$ cat src/rtl/piso_tx.sv
// Parallel-in serial-out transmitter: accepts a WIDTH-bit word on a valid/ready
// handshake and shifts it out one bit per clock, MSB or LSB first.
module piso_tx #(
  parameter int WIDTH     = 8,
  parameter bit LSB_FIRST = 1'b0
) (
  input  logic             clk,
  input  logic             rst,
  input  logic [WIDTH-1:0] din,
  input  logic             din_valid,
  output logic             din_ready,
  output logic             qout,
  output logic             qoutb,
  output logic             busy,
  output logic             done
);

  localparam int CW = $clog2(WIDTH);
  localparam logic [CW-1:0] LAST = CW'(WIDTH - 1);

  typedef enum logic {
    IDLE  = 1'b0,
    SHIFT = 1'b1
  } state_t;

  state_t           state;
  logic [WIDTH-1:0] shreg;
  logic [CW-1:0]    cnt;
  logic             first_bit;
  logic             next_bit;
  logic [WIDTH-1:0] shreg_next;

  // Handshake: a word transfers on a rising edge where din_valid && din_ready.
  // din_ready is a pure decode of state, masked by rst so reset wins over accept.
  assign din_ready = (state == IDLE) && !rst;
  assign busy      = (state == SHIFT);

  // The register always holds the current bit at the output end, so the next
  // bit is the neighbour of that end.
  assign first_bit  = LSB_FIRST ? din[0]   : din[WIDTH-1];
  assign next_bit   = LSB_FIRST ? shreg[1] : shreg[WIDTH-2];
  assign shreg_next = LSB_FIRST ? (shreg >> 1) : (shreg << 1);

  always_ff @(posedge clk) begin
    if (rst) begin
      state <= IDLE;
      shreg <= '0;
      cnt   <= '0;
      qout  <= 1'b0;
      qoutb <= 1'b1;
      done  <= 1'b0;
    end else begin
      done <= 1'b0;
      case (state)
        IDLE: begin
          if (din_valid) begin
            state <= SHIFT;
            shreg <= din;
            cnt   <= '0;
            qout  <= first_bit;
            qoutb <= ~first_bit;
          end
        end
        SHIFT: begin
          if (cnt == LAST) begin
            state <= IDLE;
            qout  <= 1'b0;
            qoutb <= 1'b1;
            done  <= 1'b1;
          end else begin
            cnt   <= cnt + 1'b1;
            shreg <= shreg_next;
            qout  <= next_bit;
            qoutb <= ~next_bit;
          end
        end
        default: begin
          state <= IDLE;
          qout  <= 1'b0;
          qoutb <= 1'b1;
        end
      endcase
    end
  end

endmodule
$ cat config.mk
export PLATFORM = ihp-sg13g2
export DESIGN_NAME = piso_tx
export DESIGN_NICKNAME = d
export VERILOG_FILES = /design/src/rtl/piso_tx.sv
export SDC_FILE = /design/constraint.sdc
export NUM_CORES = 1
export LEC_CHECK = 0
export BUFFER_PORTS_ARGS = -buffer_cell sg13g2_buf_2
export CORE_AREA = 22 22 85 88
export CTS_CLUSTER_DIAMETER = 40
export DETAILED_ROUTE_END_ITERATION = 8
export DIE_AREA = 0 0 107 110
export PLACE_DENSITY = 0.63
export SKIP_LAST_GASP = 1
export SYNTH_ARGS = -nofsm -noshare
export SYNTH_HDL_FRONTEND = slang
export SYNTH_SLANG_ARGS = --single-unit
$ cat constraint.sdc
create_clock -name clk -period 0.95 [get_ports clk]
set_input_delay 0.095 -clock clk [delete_from_list [all_inputs] [get_ports clk]]
set_output_delay 0.095 -clock clk [all_outputs]
set_load 0.01 [all_outputs]
==> results of run 1 <==
final cells by class:
class | count | area [sq um] | area share, %
multi-input combinational | 50 | 518.9 | 33.22
sequential | 14 | 687.7 | 44.02
clock buffer | 3 | 27.22 | 1.742
inverter | 4 | 21.77 | 1.394
tie | 14 | 101.6 | 6.504
timing repair buffer | 22 | 205.0 | 13.12
kinds of logic after synthesis:
| group | count (synthesis) | share of synthesized area (%) |
|---|---|---|
| AOI/OAI and AO/OA | 15 | 10.88 |
| buffers and inverters | 10 | 7.113 |
| DFF | 14 | 52.72 |
| muxes | 6 | 8.368 |
| other | 1 | 0.5579 |
| and+or+nand+nor | 29 | 20.36 |
metrics by stage:
step                      hold WS (ns)  setup slack [ns]   power, W  util, %  area, sq um
after floorplan                 0.2054            0.1341  0.0009416        -         1395
after global placement          0.2714            0.1082  0.0009751    37.85         1530
after detailed placement        0.2722           0.08705  0.0009769    37.85         1530
after CTS                      0.07370           0.06187   0.001147    38.53         1557
after global routing           0.07091           0.03310   0.001186    38.66         1562
final                          0.09094            0.1053   0.001136    38.66         1562
per-layer routing:
| metal | GRT usage [%] | up-vias | part of all wire, % |
|---|---|---|---|
| Metal3 | 3.981 | 8 | 41 |
| Metal1 | - | 326 | - |
| Metal5 | 0 | - | 0 |
| Metal4 | 0 | 0 | 1.7 |
| Metal2 | 7.639 | 249 | 57 |
worst max-delay path: stages, from the launching register on:
cell	delay [ns]
dfrbpq_2	0.24
buf_2	0.15
mux2_1	0.19
nor3_1	0.10
nor3_1	0.06
registers in the layout (all words and copies together), names as in the netlist:
name,cells
busy,1
done,1
qoutb,1
qout,1
cnt,3
shreg,7
cell usage in the layout (no fill, tap or decap), types with 2 or more instances in the layout:
cell type	Yosys	layout
nand3_1	2	2
inv_1	4	4
mux2_1	6	6
and2_1	2	2
nor3_1	14	14
dfrbpq_1	14	13
buf_2	2	19
o21ai_1	4	4
nand4_1	2	2
buf_1	2	5
a21oi_1	9	9
nor2_1	4	3
tiehi	1	14
power breakdown:
| part | internal (W) | total, W | switching, W |
|---|---|---|---|
| combinational | 0.0000576 | 0.000115 | 0.0000575 |
| sequential | 0.000831 | 0.000847 | 0.0000166 |
| clock | 0.0000636 | 0.000174 | 0.000110 |
| total | 0.000952 | 0.00114 | 0.000184 |
timing repair:
action / CTS / global route
endpoints found under the setup margin: 0 / 3
resized for setup: 0 / 2
hold buffers: 0 / 0
how the worst min path moves through the flow:
stage,start,to
after floorplan,din[0],shreg[0]
after global placement,rst,shreg[5]
after detailed placement,rst,shreg[5]
after CTS,rst,shreg[5]
after global routing,rst,shreg[6]
final,rst,shreg[5]
==> run metrics, run 1 <==
drc violations 0; DR pass1 iterations 4; initial antenna violation count 0; max_cap viols 0; Tap Cells 0; Area Growth Syn to Fin 20.08%; Peak supply drop 3.962 mV; worst hold path type in2reg; WP data arrival 0.91 ns; dpl hpwl 1.800 mm; first-pass GRT wire length 3.463 mm; Final TNS setup 0 ns; min Tclk post-route 0.8447 ns; GRT overflow 0; CTS tree done; Metal4 WL 38 um; synth top area cells dfrbpq_1 (53%), nor3_1 (9.8%), mux2_1 (8.4%); DRT iter0 DRCs 35; Most used DFF post-synth dfrbpq_1; wirelength, routed 2.211 mm; most frequent cells after synthesis dfrbpq_1 (14), nor3_1 (14), a21oi_1 (9); GPL Wtd Cong 0.4635; fin. max-slew vios 0; layout cell share with drive strength beyond 1 20.56%; row count 17; Critical path origin busy; Chip Width 107 um; Post-Syn Area per Cell 17.35 sq um; Reg-to-Reg Start busy; FILL cells 272; Final setup viols 0; Worst Reg-to-Reg Cells 4; vias in the first global route 584; Cell Pwr Density 727.2 nW/um^2; Slew headroom 94.12%; boundary pin count 16; synthesized cell area 1301 sq um; flops & latches, synth 14; die height 110 um; core area 4041 sq um; hold path depth 2; layout net count 120; WL per Instance 20.66 um; Synth area leader dfrbpq_1; Metal3 routed WL 909 um; WS Path Type reg2reg; die area 11770 sq um; Worst-Skew Late Latency 0.17 ns; Yosys Warn Count 1; Hold Violations, Final 0; Worst Path Max Fanout 8; CTS Sinks 14; Port Buffers 15; status completed; Root Driver buf_2; Least-Margin Pin Slew 0.1475 ns; r2r endpoint shreg[2]; Inst Count DP 104; Final Non-Filler Cells 107; H-tree depth 1; Fmax achieved 1.184 GHz; vias 583; ANT nets after route 0; critical path endpoint category flop; Clock Path Buffers 2; leakage 158.3 nW; starting density of the core 32.20%; Clock Skews 0.004255 ns; max-fanout violation count 0; clock-pin slew on the worst setup and hold paths 0.08 ns; Final period util 88.92%; cts bufs inserted 3; r2r setup slk 0.11 ns; largest net degree at the start of global routing 9; RSZ-0062 raised after global routing no; Mapped Cells 75; Yosys cell types 22; drt via density 5.449; CP required 1.01 ns; Post-CTS Setup Repair Bufs 0; share of the synthesized area in the top cell type 52.72%; Total GRT Usage 2.803%; # diodes 0; sequential fraction of the synthesis area 52.72%; Startpoint Class flop; end of the critical path shreg[2]; WL Metal2 1.263 mm
No activity file was read; power rests on OpenSTA's default activity.
==> inputs of run 2 (changes only) <==
--- a/config.mk
+++ b/config.mk
@@ -10,6 +10,7 @@
 export CTS_CLUSTER_DIAMETER = 40
 export DETAILED_ROUTE_END_ITERATION = 8
 export DIE_AREA = 0 0 107 110
+export MAX_ROUTING_LAYER = Metal4
 export PLACE_DENSITY = 0.63
 export SKIP_LAST_GASP = 1
 export SYNTH_ARGS = -nofsm -noshare
==> constraint.sdc (replaced) <==
create_clock -name clk -period 0.95 [get_ports clk]
set_input_delay 0.095 -clock clk [delete_from_list [all_inputs] [get_ports clk]]
set_output_delay 0.095 -clock clk [all_outputs]
set_load 0.02 [all_outputs]
==> run 2 against run 1 <==
Against the previous run:
- wire length about the same
- power increased by 0.43%
- clock power about the same
- register-to-register slack about the same
- sequential share of layout area unchanged
- critical path type unchanged
- highest routed layer unchanged
==> run metrics, run 2 (synthesized netlist as in run 1, its figures left out) <==
status completed; commonest non-fill, non-tap cell in the layout buf_2; Worst-Skew Late Latency 0.17 ns (about the same); Chip Width 107 um (unchanged); drt via density 5.449 (unchanged); FILL cells 272 (unchanged); die height 110 um (unchanged); ANT nets after route 0 (unchanged); Clock power frac 15.2% (about the same); Peak supply drop 3.970 mV (+0.21%); Top Metal Used Metal4; WP data arrival 0.91 ns (about the same); commonest non-fill, non-tap cells in the layout buf_2 (19), nor3_1 (14), tiehi (14); boundary pin count 16 (unchanged); slowest stage cell, crit path dfrbpq_2; Root Driver buf_2; Clock Skews 0.003299 ns (-0.0009557 ns); number of flip-flops in the largest register 7 (unchanged); Hold Violations, Final 0 (unchanged); biggest regs shreg: 7 flops, cnt: 3 flops; Fmax achieved 1.178 GHz (-0.48%); H-tree depth 1 (unchanged); min Tclk post-route 0.8488 ns (+0.004107 ns); Worst Path Max Fanout 8 (unchanged); Port Buffers 15 (unchanged); starting density of the core 32.20% (unchanged); Tap Cells 0 (unchanged); vias 583 (unchanged); row count 17 (unchanged); core area 4041 sq um (unchanged); Cell Pwr Density 730.4 nW/um^2 (+0.43%); Reg area 687.7 sq um (unchanged); max-fanout violation count 0 (unchanged); Clock Path Buffers 2 (unchanged); cts bufs inserted 3 (unchanged); CP Cell Sequence buf_2, mux2_1, nor3_1, nor3_1; largest net degree at the start of global routing 9 (unchanged); Final TNS setup 0 ns (unchanged); GRT overflow 0 (unchanged); critical path endpoint category flop; Total GRT Usage 3.883% (+1.1 points); leakage 158.3 nW (unchanged); layout net count 120 (unchanged); Area Growth Syn to Fin 20.08% (unchanged); WS Path Type reg2reg; Final period util 89.35% (+0.43 points); RSZ-0062 raised after global routing no; CTS Sinks 14 (unchanged); Logic pwr share 10.5% (+0.4 points); first-pass GRT wire length 3.477 mm (+0.40%); drc violations 0 (unchanged); Most flops, register shreg; switching share of power 16.53% (+0.34 points); DR pass1 iterations 3 (-1); layout cell share with drive strength beyond 1 20.56% (unchanged); initial antenna violation count 0 (unchanged); Crit path max-delay family flip-flops; Final setup viols 0 (unchanged); worst hold path type in2reg; Max stage delay on crit path 0.24 ns (about the same); wirelength, routed 2.209 mm (about the same); Pwr Total 0.001141 W (+0.43%); die area 11770 sq um (unchanged); WL Metal2 1.287 mm (+1.9%); clock-pin slew on the worst setup and hold paths 0.07 ns (about the same); fin. max-slew vios 0 (unchanged); Metal4 WL 21 um (-45%); most frequent CP cell nor3_1; max_cap viols 0 (unchanged); area taken by multi-input logic gates 518.9 sq um (unchanged); Least-Margin Pin Slew 0.1456 ns (-0.001932 ns); WP buf/inv 1 (unchanged); Slew headroom 94.20% (about the same); DRT iter0 DRCs 29 (-17%); Startpoint Class flop; Internal 0.0009522 W (about the same); Net Switching 0.0001886 W (+2.6%); CTS tree done; dpl hpwl 1.800 mm (unchanged); CP required 1.01 ns (about the same); Post-CTS Setup Repair Bufs 0 (unchanged); vias in the first global route 585 (+0.17%); Metal3 routed WL 901 um (-0.88%); WL per Instance 20.64 um (about the same); GPL Wtd Cong 0.5673 (+22%); Flop pwr share 74.3% (-0.3 points); # diodes 0 (unchanged)
[run 2: cell counts in the layout (fill, tap and decap cells not counted)]
Identical to the previous run, type by type.
[run 2: area by class of cell]
type | instances | share of cell area, %
Clock buffer | 3 | 1.742
Inverter | 4 | 1.394
Sequential cell | 14 | 44.02
Timing Repair Buffer | 22 | 13.12
Tie cell | 14 | 6.504
Multi-Input combinational cell | 50 | 33.22
[run 2: power by group through the flow]
stage | logic [W] | registers, W | clock network (W)
after floorplan | 0.0000836 | 0.000863 | 0
after global placement | 0.000118 | 0.000861 | 0
after detailed placement | 0.000119 | 0.000862 | 0
after CTS | 0.000120 | 0.000845 | 0.000187
after global routing | 0.000135 | 0.000846 | 0.000209
final | 0.000120 | 0.000848 | 0.000174
[run 2: worst paths after layout]
| path | startpoint | endpoint | slack [ns] | cells past startpoint |
|---|---|---|---|---|
| worst max-delay path | busy | shreg[1] | 0.10 | 4 |
| worst min-delay path | rst | shreg[5] | 0.09 | 2 |
| worst max register to register | busy | shreg[1] | 0.10 | 4 |
| worst min register to register | shreg[4] | shreg[4] | 0.30 | 2 |
[run 2: stage by stage]
step                hold slack, ns  area [sq um]  util, %  setup WS, ns  cells
finish                     0.08810          1562    38.66        0.1012    107
global route               0.07091          1562    38.66       0.03311    107
detailed placement          0.2722          1530    37.85       0.08705    104
global placement            0.2714          1530    37.85        0.1082    104
CTS                        0.07370          1557    38.53       0.06187    107
floorplan                   0.2054          1395        -       0.01764     88
[run 2: routing by layer]
| layer | global-route usage, % | vias up |
|---|---|---|
| Metal1 | - | 326 |
| Metal4 | 0 | 0 |
| Metal3 | 3.981 | 4 |
| Metal2 | 7.639 | 253 |
| Metal5 | - | - |
[run 2: timing repair]
action / CTS / global route
setup endpoints to repair: 0 / 3
hold buffers: 0 / 0
gates resized for setup: 0 / 2
==> inputs of run 3 (changes only) <==
--- a/config.mk
+++ b/config.mk
@@ -10,6 +10,7 @@
 export CTS_CLUSTER_DIAMETER = 40
 export DETAILED_ROUTE_END_ITERATION = 8
 export DIE_AREA = 0 0 107 110
+export GPL_TIMING_DRIVEN = 0
 export MAX_ROUTING_LAYER = Metal4
 export PLACE_DENSITY = 0.63
 export SKIP_LAST_GASP = 1
==> run 3 against run 2 <==
Against the previous run:
- power grew 3.2%
- sequential share of layout area shrank 3.2 points
- fmax shrank 5.7%
- global-route usage grew 0.36 points
- register-to-register slack lost 0.05 ns
- clock-buffer cell count is the same
- clock power grew 5%
- die area is the same
- sequential power is essentially flat
- first-iteration DRC count grew 3.4%
- cell count grew 4.7%
==> run metrics, run 3 (synthesized netlist as in run 1, its figures left out) <==
Reg-to-Reg Start busy; slowest stage cell, crit path dfrbpq_2; Clock Skews 0.006388 ns (+0.003088 ns); vias 621 (+6.5%); status completed; Tap Cells 0 (unchanged); Slew headroom 93.75% (-0.45 points); Most flops, register shreg; drc violations 0 (unchanged); CTS Sinks 14 (unchanged); max-fanout violation count 0 (unchanged); Total GRT Usage 4.243% (+0.36 points); WL per Instance 21.71 um (+5.2%); WP data arrival 0.97 ns (+0.06 ns); commonest non-fill, non-tap cell in the layout buf_2; Area Growth Syn to Fin 29.43%; die area 11770 sq um (unchanged); initial antenna violation count 0 (unchanged); Critical Path Stages 7 (+3); wirelength, routed 2.432 mm (+10%); Least-Margin Pin Slew 0.1568 ns (+0.01126 ns); dpl hpwl 1.931 mm (+7.3%); layout net count 125 (+4.2%); max_cap viols 0 (unchanged); Startpoint Class flop; worst hold path type in2reg; CTS tree done; Final Non-Filler Cells 112 (+4.7%); drt via density 5.545 (+1.8%); end of the critical path qoutb; biggest regs shreg: 7 flops, cnt: 3 flops; CP Cell Sequence buf_8, buf_4, buf_8, nor2_2, buf_1, o21ai_1, a21o_1; clock-pin slew on the worst setup and hold paths 0.08 ns (about the same); H-tree depth 1 (unchanged); boundary pin count 16 (unchanged); starting density of the core 32.20% (unchanged); Fmax achieved 1.111 GHz (-5.7%); Critical path origin busy; Worst-Skew Late Latency 0.18 ns (about the same); Final TNS setup 0 ns (unchanged); min Tclk post-route 0.8997 ns (+0.05087 ns); RSZ-0062 raised after global routing no; Cell Pwr Density 699.1 nW/um^2 (-4.3%); Peak supply drop 3.457 mV (-13%); FILL cells 267 (-1.8%); layout cell share with drive strength beyond 1 26.79% (+6.2 points); largest net degree at the start of global routing 9 (unchanged); most frequent CP cell buf_8; WS Path Type reg2reg; Max stage delay on crit path 0.21 ns (-0.03 ns); Worst Path Max Fanout 8 (unchanged); DR pass1 iterations 4 (+1); Crit path max-delay family buffers and inverters; Final setup viols 0 (unchanged); fin. max-slew vios 0 (unchanged); critical path endpoint category flop; CP required 1.02 ns (about the same); # diodes 0 (unchanged); vias in the first global route 640 (+9.4%); leakage 152.5 nW (-3.7%); core area 4041 sq um (unchanged); Final period util 94.71% (+5.4 points); Root Driver buf_2; area taken by multi-input logic gates 533.4 sq um (+2.8%); Chip Width 107 um (unchanged); cts bufs inserted 3 (unchanged); row count 17 (unchanged); Reg area 687.7 sq um (unchanged); first-pass GRT wire length 3.837 mm (+10%); Worst Reg-to-Reg Cells 7 (+3); number of flip-flops in the largest register 7 (unchanged); die height 110 um (unchanged); cts-stage hold buffer count 0 (unchanged); r2r setup slk 0.05 ns (-0.05 ns); r2r endpoint qoutb; DRT iter0 DRCs 30 (+3.4%); Clock Path Buffers 2 (unchanged); GRT overflow 0 (unchanged); GPL Wtd Cong 0.5675 (about the same); WP buf/inv 4 (+3); commonest non-fill, non-tap cells in the layout buf_2 (19), tiehi (14), dfrbpq_1 (13); Hold Violations, Final 0 (unchanged); ANT nets after route 0 (unchanged); final core occ 41.67% (+3.0 points); Inst Count DP 107 (+2.9%); Port Buffers 15 (unchanged); Pwr Total 0.001177 W (+3.2%)
## run 3: cell count changes in the layout (fill, tap and decap cells not counted), sizes merged
cell,delta
buf,+5
## run 3: per-layer routing
layer / vias to the layer above / track usage [%] / routed length (um)
Metal4: 0 / 0 / 52
Metal1: 337 / - / -
Metal5: - / - / 0
Metal3: 12 / 4.204 / 897
Metal2: 272 / 8.538 / 1481
## run 3: worst min-delay path by stage
stage / from / end / slack, ns / depth (start not counted)
after floorplan: din[0] / shreg[0] / 0.21 / 2
after global placement: shreg[3] / shreg[3] / 0.28 / 2
after detailed placement: shreg[1] / shreg[1] / 0.29 / 2
after CTS: din[0] / shreg[0] / 0.09 / 3
after global routing: din[0] / shreg[0] / 0.09 / 3
final: din[0] / shreg[0] / 0.09 / 3
## run 3: through the flow
stage,worst slack [ns],instance area (sq um),hold slack (ns)
5_1_grt,0.002793,1684,0.08708
3_5_place_dp,-0.09898,1560,0.2865
4_1_cts,0.002715,1604,0.08948
2_1_floorplan,0.01764,1395,0.2054
3_3_place_gp,0.03335,1531,0.2834
6_report,0.05028,1684,0.08958
## run 3: area by class of cell
class	count	area share (%)
repair buffers	21	14.33
clock buffers	3	1.616
flip-flops and latches	14	40.84
multi-input cells	50	31.68
plain buffers	6	4.203
inverters	4	1.293
tie cells	14	6.034
## run 3: report_power, final
part	internal [W]	switching, W	total [W]
Sequential	0.000830	0.0000158	0.000845
Combinational	0.0000784	0.0000701	0.000148
Clock	0.0000639	0.000119	0.000183
Total	0.000972	0.000205	0.00118
## run 3: repair_timing
action,in CTS,in global routing
setup endpoints to repair,13,10
setup buffers,0,2
resized for setup,6,7
pin swaps,0,2
## run 3: worst reg2reg max path: cells and delay by family, from the launching register on
| family | cells | stage delay, ns |
|---|---|---|
| AO/OA/AOI/OAI | 2 | 0.18 |
| buffers and inverters | 4 | 0.33 |
| flip-flops | 1 | 0.21 |
| AND/OR/NAND/NOR | 1 | 0.07 |
